<file path="config.mk">
export PLATFORM = asap7
export DESIGN_NAME = generador_tlp_flat
export DESIGN_NICKNAME = d
export VERILOG_FILES = /design/src/rtl/generador_tlp_if.sv /design/src/rtl/generador_tlp.sv /design/src/flat_wrapper.sv
export SDC_FILE = /design/constraint.sdc
export NUM_CORES = 1
export LEC_CHECK = 0
export BUFFER_PORTS_ARGS = -buffer_cell BUFx2_ASAP7_75t_R
export CAP_MARGIN = 20
export CORE_MARGIN = 2
export CORE_UTILIZATION = 32
export CORNER = BC
export CTS_CLUSTER_DIAMETER = 40
export CTS_CLUSTER_SIZE = 25
export DETAILED_ROUTE_END_ITERATION = 12
export SLEW_MARGIN = 20
export SYNTH_ARGS = -nofsm -noshare
export SYNTH_HDL_FRONTEND = slang
export SYNTH_SLANG_ARGS = --single-unit
</file>
<file path="constraint.sdc">
# times in ps, capacitances in fF
create_clock -name clk -period 220 [get_ports clk]
set_clock_uncertainty 20 [all_clocks]
set_input_delay 33 -clock clk [delete_from_list [all_inputs] [get_ports clk]]
set_output_delay 33 -clock clk [all_outputs]
set_load 3 [all_outputs]
</file>
<file path="src/rtl/generador_tlp_if.sv">
// Bus between the TLP traffic generator and its controller: burst launch,
// per-FIFO write ports with almost_full backpressure, and the counter read port.
interface generador_tlp_if #(
    parameter int DATA_WIDTH = 10,
    parameter int CNT_WIDTH  = 5
) ();
    // Handshakes: start and request are single-cycle strobes sampled on the rising
    // edge; almost_full acts as an inverted ready, checked the cycle before wr rises;
    // wr and count_valid are registered qualifiers for data_out and count.
    logic                  start;
    logic [1:0]            chan;
    logic [CNT_WIDTH-1:0]  len;
    logic [DATA_WIDTH-3:0] seed;
    logic                  almost_full0;
    logic                  almost_full1;
    logic                  almost_full2;
    logic                  almost_full3;
    logic                  wr0;
    logic                  wr1;
    logic                  wr2;
    logic                  wr3;
    logic [DATA_WIDTH-1:0] data_out0;
    logic [DATA_WIDTH-1:0] data_out1;
    logic [DATA_WIDTH-1:0] data_out2;
    logic [DATA_WIDTH-1:0] data_out3;
    logic                  busy;
    logic                  done;
    logic                  request;
    logic [1:0]            idx;
    logic [CNT_WIDTH-1:0]  count;
    logic                  count_valid;

    modport master (
        output start, chan, len, seed,
        output almost_full0, almost_full1, almost_full2, almost_full3,
        output request, idx,
        input  wr0, wr1, wr2, wr3,
        input  data_out0, data_out1, data_out2, data_out3,
        input  busy, done, count, count_valid
    );

    modport slave (
        input  start, chan, len, seed,
        input  almost_full0, almost_full1, almost_full2, almost_full3,
        input  request, idx,
        output wr0, wr1, wr2, wr3,
        output data_out0, data_out1, data_out2, data_out3,
        output busy, done, count, count_valid
    );
endinterface

</file>
<file path="src/rtl/generador_tlp.sv">
// Burst word generator feeding four input FIFOs, with per-channel saturating
// write counters readable through a request/idx strobe.
module generador_tlp #(
    parameter int DATA_WIDTH = 10,
    parameter int CNT_WIDTH  = 5
) (
    input  logic              clk,
    input  logic              rst_n,
    generador_tlp_if.slave    bus,
    output logic [1:0]        o_state
);
    localparam int PW = DATA_WIDTH - 2;
    localparam logic [PW-1:0]        PAY_ONE = PW'(1);
    localparam logic [CNT_WIDTH-1:0] CNT_ONE = CNT_WIDTH'(1);
    localparam logic [CNT_WIDTH-1:0] CNT_MAX = '1;

    typedef enum logic [1:0] {
        ST_IDLE = 2'd0,
        ST_SEND = 2'd1,
        ST_DONE = 2'd2
    } state_t;

    state_t                          r_state;
    logic [1:0]                      r_chan;
    logic [CNT_WIDTH-1:0]            r_rem;
    logic [PW-1:0]                   r_payload;
    logic [1:0]                      r_dest;
    logic [3:0]                      r_wr;
    logic [3:0][DATA_WIDTH-1:0]      r_data;
    logic                            r_busy;
    logic                            r_done;
    logic [3:0][CNT_WIDTH-1:0]       r_cnt;
    logic [CNT_WIDTH-1:0]            r_count;
    logic                            r_count_valid;

    state_t                          w_state_n;
    logic [1:0]                      w_chan_n;
    logic [CNT_WIDTH-1:0]            w_rem_n;
    logic [PW-1:0]                   w_payload_n;
    logic [1:0]                      w_dest_n;
    logic [3:0]                      w_wr_n;
    logic [3:0][DATA_WIDTH-1:0]      w_data_n;
    logic [3:0]                      w_af;
    logic                            w_af_sel;

    assign w_af     = {bus.almost_full3, bus.almost_full2, bus.almost_full1, bus.almost_full0};
    assign w_af_sel = w_af[r_chan];

    always_comb begin
        w_state_n   = r_state;
        w_chan_n    = r_chan;
        w_rem_n     = r_rem;
        w_payload_n = r_payload;
        w_dest_n    = r_dest;
        w_wr_n      = '0;
        w_data_n    = r_data;
        case (r_state)
            ST_IDLE: begin
                if (bus.start) begin
                    w_chan_n    = bus.chan;
                    w_rem_n     = bus.len;
                    w_payload_n = bus.seed;
                    w_dest_n    = 2'd0;
                    w_state_n   = (bus.len == '0) ? ST_DONE : ST_SEND;
                end
            end
            ST_SEND: begin
                // A stall leaves every register untouched so the word is retried.
                if (!w_af_sel) begin
                    w_wr_n[r_chan]   = 1'b1;
                    w_data_n[r_chan] = {r_dest, r_payload};
                    w_payload_n      = r_payload + PAY_ONE;
                    w_dest_n         = r_dest + 2'd1;
                    w_rem_n          = r_rem - CNT_ONE;
                    if (r_rem <= CNT_ONE) begin
                        w_state_n = ST_DONE;
                    end
                end
            end
            ST_DONE: begin
                w_state_n = ST_IDLE;
            end
            default: begin
                w_state_n = ST_IDLE;
            end
        endcase
    end

    always_ff @(posedge clk or negedge rst_n) begin
        if (!rst_n) begin
            r_state   <= ST_IDLE;
            r_chan    <= '0;
            r_rem     <= '0;
            r_payload <= '0;
            r_dest    <= '0;
            r_wr      <= '0;
            r_data    <= '0;
            r_busy    <= 1'b0;
            r_done    <= 1'b0;
        end else begin
            r_state   <= w_state_n;
            r_chan    <= w_chan_n;
            r_rem     <= w_rem_n;
            r_payload <= w_payload_n;
            r_dest    <= w_dest_n;
            r_wr      <= w_wr_n;
            r_data    <= w_data_n;
            r_busy    <= (w_state_n == ST_SEND);
            r_done    <= (w_state_n == ST_DONE);
        end
    end

    // Counters follow the registered strobes, so a same-cycle read sees the old value.
    always_ff @(posedge clk or negedge rst_n) begin
        if (!rst_n) begin
            r_cnt         <= '0;
            r_count       <= '0;
            r_count_valid <= 1'b0;
        end else begin
            for (int c = 0; c < 4; c++) begin
                if (r_wr[c] && (r_cnt[c] != CNT_MAX)) begin
                    r_cnt[c] <= r_cnt[c] + CNT_ONE;
                end
            end
            r_count_valid <= bus.request;
            if (bus.request) begin
                r_count <= r_cnt[bus.idx];
            end
        end
    end

    assign bus.wr0         = r_wr[0];
    assign bus.wr1         = r_wr[1];
    assign bus.wr2         = r_wr[2];
    assign bus.wr3         = r_wr[3];
    assign bus.data_out0   = r_data[0];
    assign bus.data_out1   = r_data[1];
    assign bus.data_out2   = r_data[2];
    assign bus.data_out3   = r_data[3];
    assign bus.busy        = r_busy;
    assign bus.done        = r_done;
    assign bus.count       = r_count;
    assign bus.count_valid = r_count_valid;
    assign o_state         = r_state;

endmodule
</file>
<file path="src/flat_wrapper.sv">
// flat-port wrapper written by rule: the top's interface ports become plain ports
module generador_tlp_flat 
#(
    parameter int DATA_WIDTH = 10,
    parameter int CNT_WIDTH  = 5
)
  (clk, rst_n, o_state, bus_start, bus_chan, bus_len, bus_seed, bus_almost_full0, bus_almost_full1, bus_almost_full2, bus_almost_full3, bus_request, bus_idx, bus_wr0, bus_wr1, bus_wr2, bus_wr3, bus_data_out0, bus_data_out1, bus_data_out2, bus_data_out3, bus_busy, bus_done, bus_count, bus_count_valid);
  generador_tlp_if #(.DATA_WIDTH(DATA_WIDTH), .CNT_WIDTH(CNT_WIDTH)) bus_i ();
  input  logic clk;
  input  logic rst_n;
  output logic [1:0] o_state;
  input wire logic [$bits(bus_i.start)-1:0] bus_start;
  input wire logic [$bits(bus_i.chan)-1:0] bus_chan;
  input wire logic [$bits(bus_i.len)-1:0] bus_len;
  input wire logic [$bits(bus_i.seed)-1:0] bus_seed;
  input wire logic [$bits(bus_i.almost_full0)-1:0] bus_almost_full0;
  input wire logic [$bits(bus_i.almost_full1)-1:0] bus_almost_full1;
  input wire logic [$bits(bus_i.almost_full2)-1:0] bus_almost_full2;
  input wire logic [$bits(bus_i.almost_full3)-1:0] bus_almost_full3;
  input wire logic [$bits(bus_i.request)-1:0] bus_request;
  input wire logic [$bits(bus_i.idx)-1:0] bus_idx;
  output wire logic [$bits(bus_i.wr0)-1:0] bus_wr0;
  output wire logic [$bits(bus_i.wr1)-1:0] bus_wr1;
  output wire logic [$bits(bus_i.wr2)-1:0] bus_wr2;
  output wire logic [$bits(bus_i.wr3)-1:0] bus_wr3;
  output wire logic [$bits(bus_i.data_out0)-1:0] bus_data_out0;
  output wire logic [$bits(bus_i.data_out1)-1:0] bus_data_out1;
  output wire logic [$bits(bus_i.data_out2)-1:0] bus_data_out2;
  output wire logic [$bits(bus_i.data_out3)-1:0] bus_data_out3;
  output wire logic [$bits(bus_i.busy)-1:0] bus_busy;
  output wire logic [$bits(bus_i.done)-1:0] bus_done;
  output wire logic [$bits(bus_i.count)-1:0] bus_count;
  output wire logic [$bits(bus_i.count_valid)-1:0] bus_count_valid;
  assign bus_i.start = bus_start;
  assign bus_i.chan = bus_chan;
  assign bus_i.len = bus_len;
  assign bus_i.seed = bus_seed;
  assign bus_i.almost_full0 = bus_almost_full0;
  assign bus_i.almost_full1 = bus_almost_full1;
  assign bus_i.almost_full2 = bus_almost_full2;
  assign bus_i.almost_full3 = bus_almost_full3;
  assign bus_i.request = bus_request;
  assign bus_i.idx = bus_idx;
  assign bus_wr0 = bus_i.wr0;
  assign bus_wr1 = bus_i.wr1;
  assign bus_wr2 = bus_i.wr2;
  assign bus_wr3 = bus_i.wr3;
  assign bus_data_out0 = bus_i.data_out0;
  assign bus_data_out1 = bus_i.data_out1;
  assign bus_data_out2 = bus_i.data_out2;
  assign bus_data_out3 = bus_i.data_out3;
  assign bus_busy = bus_i.busy;
  assign bus_done = bus_i.done;
  assign bus_count = bus_i.count;
  assign bus_count_valid = bus_i.count_valid;
  generador_tlp #(.DATA_WIDTH(DATA_WIDTH), .CNT_WIDTH(CNT_WIDTH)) u_core (.clk(clk), .rst_n(rst_n), .bus(bus_i), .o_state(o_state));
endmodule
</file>
==> results.cfg, run 1 <==
[yosys]
synth_top_cells_by_count = INVx1, DFFASRHQNx1, OA21x2
ys_seq_area_frac = 0.512
synth-seq-cells = 89
ys_types = 36
synth.avg_cell_area_sq_um = 0.143
ys_warn_count = 1
synthAdderAreaFrac = 0
yosys.area_share.simple = 0.145
synth_xor_area_frac = 0.00730
synthesis.area_sq_um = 65.9
yosysTopAreaCell = DFFASRHQNx1
synth-compound-area-share = 0.228
synth.area.top_cells = DFFASRHQNx1, OA21x2, NAND2x1, INVx1, OA211x2
synth_flop_cell = DFFASRHQNx1
synth_top_area_share = 0.512
synth.most_common_cell = INVx1
synthCells = 460
synth_comb_area_leader = compound AO/OA/AOI/OAI gates
async_reset_ff_frac = 1.00

[detailed_routing]
drt_pre_antenna_iters = 4
drt-initial-drc-count = 53
wl_per_cell_microns = 1.88
wirelength_microns = 1450
drt-vias-per-instance = 6.19
drcViolationCount = 0
dr_total_vias = 4774
ant_nets = 0

[hold_path]
hold_start = bus_len[1]
hold_class = input pin to register

[clocking]
insertion_delay_ps = 49
clockBufferDepth = 2
cts_root_buffer = BUFx4
post-cts-setup-buffers = 0
numCtsBuffers = 9
clkSinkCount = 89
cts_tree = done
clk_pin_slew_worst_paths_ps = 20
htreeDepth = 3

[timing]
slew_violations = 0
slew_headroom = 0.772
period_minus_slack_ps = 211
rsz0062_at_grt = no
fmax_mhz = 4730
fin_crit_sh = 0.960
hold_viol = 0
fin_tns_setup_ps = 0
finalSetupViolCount = 0
worst_slew_pin_slew_ps = 72.9

[setup_path]
required_ps = 235
crit_start = u_core.r_chan[0]
cp_max_fo = 8
cp-start-kind = register
setup.worst_path.class = register to register
worstPathArrival_ps = 227
end_kind = register
r2r_start = u_core.r_chan[0]

[placement]
postPlaceCellArea_sq_um = 77.6
dp_hpwl_microns = 1080
io_buffers = 78
gp_congestion = 0.548

[global_route]
first_global_vias = 4415
grt-ovfl-total = 0
grt_start_max_net_pins = 45
grt_first_pass_wirelength_microns = 2290
grtUsageTotal = 0.0527

[cells_and_area]
multiInputGateArea_sq_um = 25.1
drive_above_1_share = 0.370
ff_latch_area_sq_um = 33.7
syn_to_final_growth_pct = 24.4
nNetsFinal = 687
final_area_sq_um = 82.0
antenna_cells = 0
fill_cells = 989

[die]
initial_core_util = 0.329
die_h_microns = 18.4
die_area_sq_um = 337
io_pins = 79
rows = 52
fp.dieW_microns = 18.4
design.core.area_sq_um = 200

[status]
status = complete, no violations

[pwr]
vdd_drop_max_mv = 6.28
power.density_nw_per_um2 = 36700
cellLeakagePower_uw = 0.0390

[run]
drv_cap = 0
## flip-flops by register name (all words and copies together) (netlist names)
register	flops
u_core.bus.count	5
u_core.bus.count_valid	1
u_core.bus.data_out0	10
u_core.bus.data_out1	10
u_core.bus.data_out2	10
u_core.bus.data_out3	10
u_core.bus.done	1
u_core.o_state	1
u_core.r_chan	2
u_core.r_cnt	20
u_core.r_dest	2
u_core.r_payload	8
u_core.r_rem	5
u_core.r_wr	4
## layout by cell type, fill, tap and decap left out, types with 12 or more instances in the layout
cell type and count:
DFFASRHQNx1 89, AOI21x1 12, BUFx2 115, AO21x1 21, NAND2x1 56, OA21x2 57, BUFx3 15, OA211x2 18
OR3x1 18, INVx1 92, TIEHIx1 89
## final timing paths
check | endpoint | slack, ps | depth (start not counted)
worst max-delay path | u_core.r_rem[3] | 9 | 6
worst min-delay path | u_core.r_rem[1] | 2 | 5
worst max register to register | u_core.r_rem[3] | 9 | 6
worst min register to register | u_core.bus.count[3] | 20 | 1
max in group asynchronous | u_core.r_rem[3] | 151 | 4
min in group asynchronous | u_core.bus.data_out3[9] | 6 | 4
## where the power goes
group | switching [uW] | internal (uW) | leakage [uW] | total (uW)
registers | 190 | 937 | 0.0105 | 1130
clock network | 209 | 183 | 0.00144 | 393
logic | 794 | 694 | 0.0271 | 1490
total | 1190 | 1810 | 0.0390 | 3010
## layout make-up
| cell class | instances | share of cell area |
|---|---|---|
| clock buffers | 13 | 0.0192 |
| flip-flops and latches | 89 | 0.411 |
| clock inverters | 3 | 0.00302 |
| tie cells | 89 | 0.0475 |
| well taps | 104 | 0.0370 |
| repair buffers | 134 | 0.126 |
| inverters | 93 | 0.0498 |
| multi-input cells | 246 | 0.306 |
## per-layer routing
| metal | track usage | wire [microns] |
|---|---|---|
| M5 | 0.0152 | 38 |
| M2 | 0.115 | 566 |
| M3 | 0.107 | 727 |
| M6 | 0 | 0 |
| M4 | 0.0206 | 121 |
| M7 | 0 | 0 |
## critical path, stage by stage (launching register included)
cell	delay, ps
DFFASRHQNx1	62
NAND2x1	17
OA21x2	20
AO221x2	32
BUFx3	23
NAND2x1	10
AOI22x1	10
## stage by stage
| step | instances | power (uW) | setup WS (ps) | hold WS (ps) | util |
|---|---|---|---|---|---|
| finish | 771 | 3010 | 8.77 | 2.20 | 0.410 |
| global route | 771 | 3130 | 2.80 | 1.05 | 0.410 |
| CTS | 771 | 3030 | 5.25 | 0.0250 | 0.410 |
| detailed placement | 719 | 2630 | 8.91 | 19.5 | 0.387 |
| global placement | 719 | 2610 | 12.6 | 19.4 | 0.387 |
| floorplan | 548 | 2330 | 18.7 | -3.90 | - |
## what timing repair did
item                                    4_1_cts  5_1_grt
hold buffers                                 36        0
resized for setup                             0        1
endpoints found under the setup margin        0        1
hold endpoints to repair                     42        0
## kinds of logic (layout without fill, tap and decap cells)
logic type,count (synthesis),in the layout
AO/OA/AOI/OAI,137,137
XOR/XNOR,3,3
buffers and inverters,124,243
flip-flops,89,89
other,1,89
AND/OR/NAND/NOR,106,106
Power figures use the tool's default switching activity.
==> run 2: changes to the inputs <==
Settings changed: ABC_AREA set to 1, BUFFER_PORTS_ARGS -buffer_cell BUFx2_ASAP7_75t_R to -buffer_cell BUFx4_ASAP7_75t_R, CAP_MARGIN 20 to not set.
==> run 2 against run 1 <==
Count of clock-buffer cells in the layout decreased by 1. Core utilization grew 0.42 points. Setup slack lost 5.3 ps. Routed wire length increased by 5.9%. Synthesized area up 13%. Maximum frequency decreased by 2.4%. Sequential share of layout area down 5.0 points. Cell count up 10%. First-iteration DRC count up 53%. Synthesized cell count grew 16%. Combinational power grew 55%.
==> results.cfg, run 2 <==
[status]
status = complete, no violations

[clocking]
numCtsBuffers = 9
cts_tree = done
insertion_delay_ps = 49
cts_root_buffer = BUFx4
htreeDepth = 3
clk_pin_slew_worst_paths_ps = 21
clockBufferDepth = 2
clkSinkCount = 89

[global_route]
grt_start_max_net_pins = 35
grt_first_pass_wirelength_microns = 2480
grt-ovfl-total = 0
grtUsageTotal = 0.0522
first_global_vias = 4731

[yosys]
async_reset_ff_frac = 1.00
ys_types = 28
yosys.area_share.simple = 0.168
synth_comb_area_leader = compound AO/OA/AOI/OAI gates
synthCells = 533
synth.avg_cell_area_sq_um = 0.139
synth-seq-cells = 89
synthAdderAreaFrac = 0
synth.area.top_cells = DFFASRHQNx1, OAI21x1, NAND2x1, INVx1, XOR2x2
synthesis.area_sq_um = 74.3
ys_warn_count = 1
synth-compound-area-share = 0.231
synth.most_common_cell = INVx1
synth_top_cells_by_count = INVx1, OAI21x1, DFFASRHQNx1
synth_top_area_share = 0.454
yosysTopAreaCell = DFFASRHQNx1
ys_seq_area_frac = 0.454
synth_xor_area_frac = 0.0432
synth_flop_cell = DFFASRHQNx1

[setup_path]
cp_slowest_stage_delay_ps = 56
end_kind = register
crit_path_frequent_cell = NAND2x1
slowest_stage = DFFASRHQNx1
cp_max_fo = 17
cp_num_buf_inv = 2
setup.worst_path.class = register to register
cp-start-kind = register
required_ps = 236
crit_chain = BUFx6f, NAND2x1, AOI21x1, NOR2x2, NAND2x2, BUFx12f, OAI21x1, NAND2x1
worstPathArrival_ps = 232
critical-path-top-delay-family = flip-flops

[pwr]
power_frac_clock = 0.104
pwr-share-comb = 0.603
power.density_nw_per_um2 = 41200
p_sw_uw = 1760
p_int_uw = 2080
finalPower_uw = 3840
vdd_drop_max_mv = 8.06
p_sw_frac = 0.458
cellLeakagePower_uw = 0.0446
seqPwrFrac = 0.293

[detailed_routing]
drt-vias-per-instance = 5.94
drt_pre_antenna_iters = 2
drt-initial-drc-count = 81
wirelength_microns = 1540
wl_per_cell_microns = 1.81
ant_nets = 0
dr_total_vias = 5043
drcViolationCount = 0

[timing]
fin_crit_sh = 0.984
worst_slew_pin_slew_ps = 131
whs_ps = 3.08
rsz0062_at_grt = yes
hold_viol = 0
period_minus_slack_ps = 216
slew_headroom = 0.589
slew_violations = 0
fmax_mhz = 4620
finalSetupViolCount = 0

[run]
drv_cap = 0

[cells_and_area]
nNetsFinal = 759
drive_above_1_share = 0.281
syn_to_final_growth_pct = 25.5
layout_commonest_cell = INVx1
largest_register_ffs = 20
final_cell_mix = INVx1, OAI21x1, DFFASRHQNx1, TIEHIx1
antenna_cells = 0
fin_cells = 849
top_register = u_core.r_cnt

[die]
rows = 55
initial_core_util = 0.330
die_area_sq_um = 370
die_h_microns = 19.2
fp.dieW_microns = 19.2
io_pins = 79
design.core.area_sq_um = 225

[placement]
gp_congestion = 0.543
dp_cells = 805
io_buffers = 78
dp_hpwl_microns = 1230

[hold_path]
hold_class = input pin to register
-- run 2: kinds of logic after synthesis --
family / Yosys count
flops: 89
simple gates: 136
compound gates: 155
xor+xnor: 20
other cells: 1
buf+inv: 132
-- run 2: worst paths after layout --
kind,endpoint,depth (start not counted),from,slack (ps)
max in group asynchronous,u_core.bus.data_out0[0],5,rst_n,113
setup reg to reg,u_core.bus.data_out3[6],8,u_core.r_chan[0],4
hold / removal,u_core.r_chan[0],4,bus_chan[0],3
hold reg to reg,u_core.bus.count[4],1,u_core.bus.count[4],18
setup / recovery,u_core.bus.data_out3[6],8,u_core.r_chan[0],4
min in group asynchronous,u_core.bus.data_out3[1],5,rst_n,13
-- run 2: worst min-delay path: cells and delay by family --
family                 cells  cell delay (ps)
buffers and inverters      3               39
AO/OA/AOI/OAI              1               14
-- run 2: per-stage QoR --
stage | cell area (sq um) | util | setup slack, ps | TNS, ps
2_1_floorplan | 78.2 | - | 7.01 | 0
3_3_place_gp | 89.0 | 0.395 | 8.56 | 0
3_5_place_dp | 89.0 | 0.395 | 3.85 | 0
4_1_cts | 92.8 | 0.412 | 0.115 | 0
5_1_grt | 93.3 | 0.414 | -1.93 | -14.7
6_report | 93.3 | 0.414 | 3.51 | 0
-- run 2: area by class of cell --
cell class	instances	area, sq um
clock inverters	4	0.583
well taps	110	3.21
fillers	1149	132
multi-input cells	311	32.8
flip-flops and latches	89	33.7
clock buffers	12	1.46
inverters	101	4.49
tie cells	89	3.89
repair buffers	133	13.0
-- run 2: metal layers --
metal | wire length [microns] | vias to the layer above | GRT usage
M7 | 0 | - | 0
M6 | 0 | 0 | 0
M5 | 39 | 0 | 0.0123
M4 | 146 | 47 | 0.0231
M3 | 757 | 226 | 0.104
M2 | 595 | 2821 | 0.115
M1 | - | 1949 | -
-- run 2: power groups by stage --
stage               Combinational (uW)  Sequential, uW  Clock (uW)
floorplan                         1900            1070           0
global placement                  2270            1140           0
detailed placement                2290            1150           0
CTS                               2300            1130         407
global route                      2440            1140         426
finish                            2310            1130         400
-- run 2: timing repair --
action,CTS,global route
hold buffers,24,1
resized for setup,0,1
endpoints found under the setup margin,0,50
setup buffers,0,3
endpoints found under the hold margin,55,4
==> run 3: changes to the inputs <==
Settings changed: CORE_UTILIZATION 32 to 45, PLACE_DENSITY set to 0.66.
==> run 3 against run 2 <==
Clock power rose by 1%. Register-to-register slack better by 5 ps. Critical path depth up 1. Core utilization is 15 points higher. Cell area is 1.8% lower. Count of clock-buffer cells in the layout rose by 1. Non-clock buffer count shrank 10. Sequential cell count unchanged. Sequential share of layout area is 0.65 points higher. Global-route usage is 1.2 points higher. Die area decreased by 23%. Critical path type unchanged.
==> results.cfg, run 3 (synthesis results as in run 2) <==
[status]
status = complete, no violations

[setup_path]
r2r_slack_ps = 8
r2r_start = u_core.r_chan[0]
timing.rr.end = u_core.bus.data_out0[4]
cp-start-kind = register
rr_worst_depth = 9
crit_start = u_core.r_chan[0]
setup.worst_path.class = register to register
end_kind = register
worstPathArrival_ps = 226
cp_max_fo = 20
required_ps = 234

[cells_and_area]
layout_commonest_cell = INVx1
largest_register_ffs = 20
syn_to_final_growth_pct = 23.3
top_register = u_core.r_cnt
drive_above_1_share = 0.272
final_cell_mix = INVx1, OAI21x1, DFFASRHQNx1, TIEHIx1
antenna_cells = 0
final_area_sq_um = 91.6
fill_cells = 901
nNetsFinal = 749

[global_route]
grt_busiest_layer = M2
first_global_vias = 4667
globalRoutem3Util = 0.132
m4_usage = 0.0234
grt_start_max_net_pins = 37
grtUsageTotal = 0.0646
grt-ovfl-total = 0
use_m2 = 0.141
grt_first_pass_wirelength_microns = 2380

[timing]
fmax_mhz = 4730
worst_slew_pin_slew_ps = 133
period_minus_slack_ps = 212
slew_violations = 0
rsz0062_at_grt = no
finalSetupViolCount = 0
slew_headroom = 0.585
fin_crit_sh = 0.962
fin_tns_setup_ps = 0
hold_viol = 0

[placement]
gp_congestion = 0.563
postPlaceCellArea_sq_um = 88.0
io_buffers = 78
dp_hpwl_microns = 1140

[hold_path]
hold_class = input pin to register
hold_start = bus_idx[1]
min_to = u_core.bus.count[1]
worstHoldPathCells = 5

[detailed_routing]
drt-initial-drc-count = 52
wl_per_cell_microns = 1.77
wirelength_microns = 1460
ant_nets = 0
drt-vias-per-instance = 5.96
dr_total_vias = 4901
drcViolationCount = 0
drt_pre_antenna_iters = 4

[clocking]
clockBufferDepth = 2
clkSinkCount = 89
htreeDepth = 3
cts_root_buffer = BUFx4
cts_tree = done
post-cts-setup-buffers = 0
insertion_delay_ps = 48
clk_pin_slew_worst_paths_ps = 21
numCtsBuffers = 9

[die]
die_area_sq_um = 284
design.core.area_sq_um = 162
fp.dieW_microns = 16.9
die_h_microns = 16.9
io_pins = 79
rows = 47
initial_core_util = 0.458

[pwr]
cellLeakagePower_uw = 0.0435
power.density_nw_per_um2 = 41300
vdd_drop_max_mv = 11.0

[run]
drv_cap = 0
-- run 3: how the worst max path moves through the flow --
| stage | to | slack (ps) | depth (start not counted) |
|---|---|---|---|
| floorplan | u_core.r_payload[4] | 7 | 8 |
| global placement | u_core.r_rem[2] | 17 | 9 |
| detailed placement | u_core.bus.data_out0[6] | 14 | 9 |
| CTS | u_core.bus.data_out0[6] | 10 | 9 |
| global route | u_core.bus.data_out0[4] | 0.3 | 9 |
| finish | u_core.bus.data_out0[4] | 8 | 9 |
-- run 3: routing by layer --
| metal | wire length, microns | vias up |
|---|---|---|
| M6 | 0 | 0 |
| M5 | 41 | 0 |
| M1 | - | 1929 |
| M7 | 0 | - |
| M3 | 738 | 217 |
| M2 | 555 | 2710 |
| M4 | 120 | 45 |
-- run 3: what timing repair did --
item                                    4_1_cts  5_1_grt
endpoints found under the setup margin        0        3
gates resized for setup                       0        1
endpoints found under the hold margin        56        0
hold buffers                                 23        0
-- run 3: where the power goes --
part | leakage (uW) | internal (uW) | total, uW | switching [uW]
combinational | 0.0321 | 936 | 2250 | 1310
sequential | 0.00988 | 920 | 1130 | 206
clock | 0.00149 | 188 | 406 | 217
total | 0.0435 | 2040 | 3780 | 1740
-- run 3: layout make-up --
cell class	count	area [sq um]	area share
clock inverters	3	0.262	0.00286
multi-input cells	311	32.8	0.359
tie cells	89	3.89	0.0425
clock buffers	13	1.62	0.0177
flip-flops and latches	89	33.7	0.368
inverters	101	4.49	0.0490
repair buffers	123	12.0	0.131
well taps	94	2.74	0.0299
-- run 3: metrics by stage --
step	setup WS (ps)	utilization	hold WS, ps	cells	power [uW]
CTS	10.1	0.564	0.448	823	3800
global route	0.259	0.564	1.10	823	3930
detailed placement	14.2	0.542	18.3	784	3400
floorplan	7.01	-	-3.90	621	2980
finish	8.41	0.564	2.43	823	3780
global placement	16.9	0.542	17.9	784	3370
-- run 3: worst max-delay path, cell delays in order, from the launching register on --
cell	delay (ps)
DFFASRHQNx1	44
BUFx6f	20
INVx3	9
NAND2x1	8
AOI21x1	16
NOR2x2	16
NAND2x2	14
BUFx10	24
OAI21x1	11
OAI21x1	8
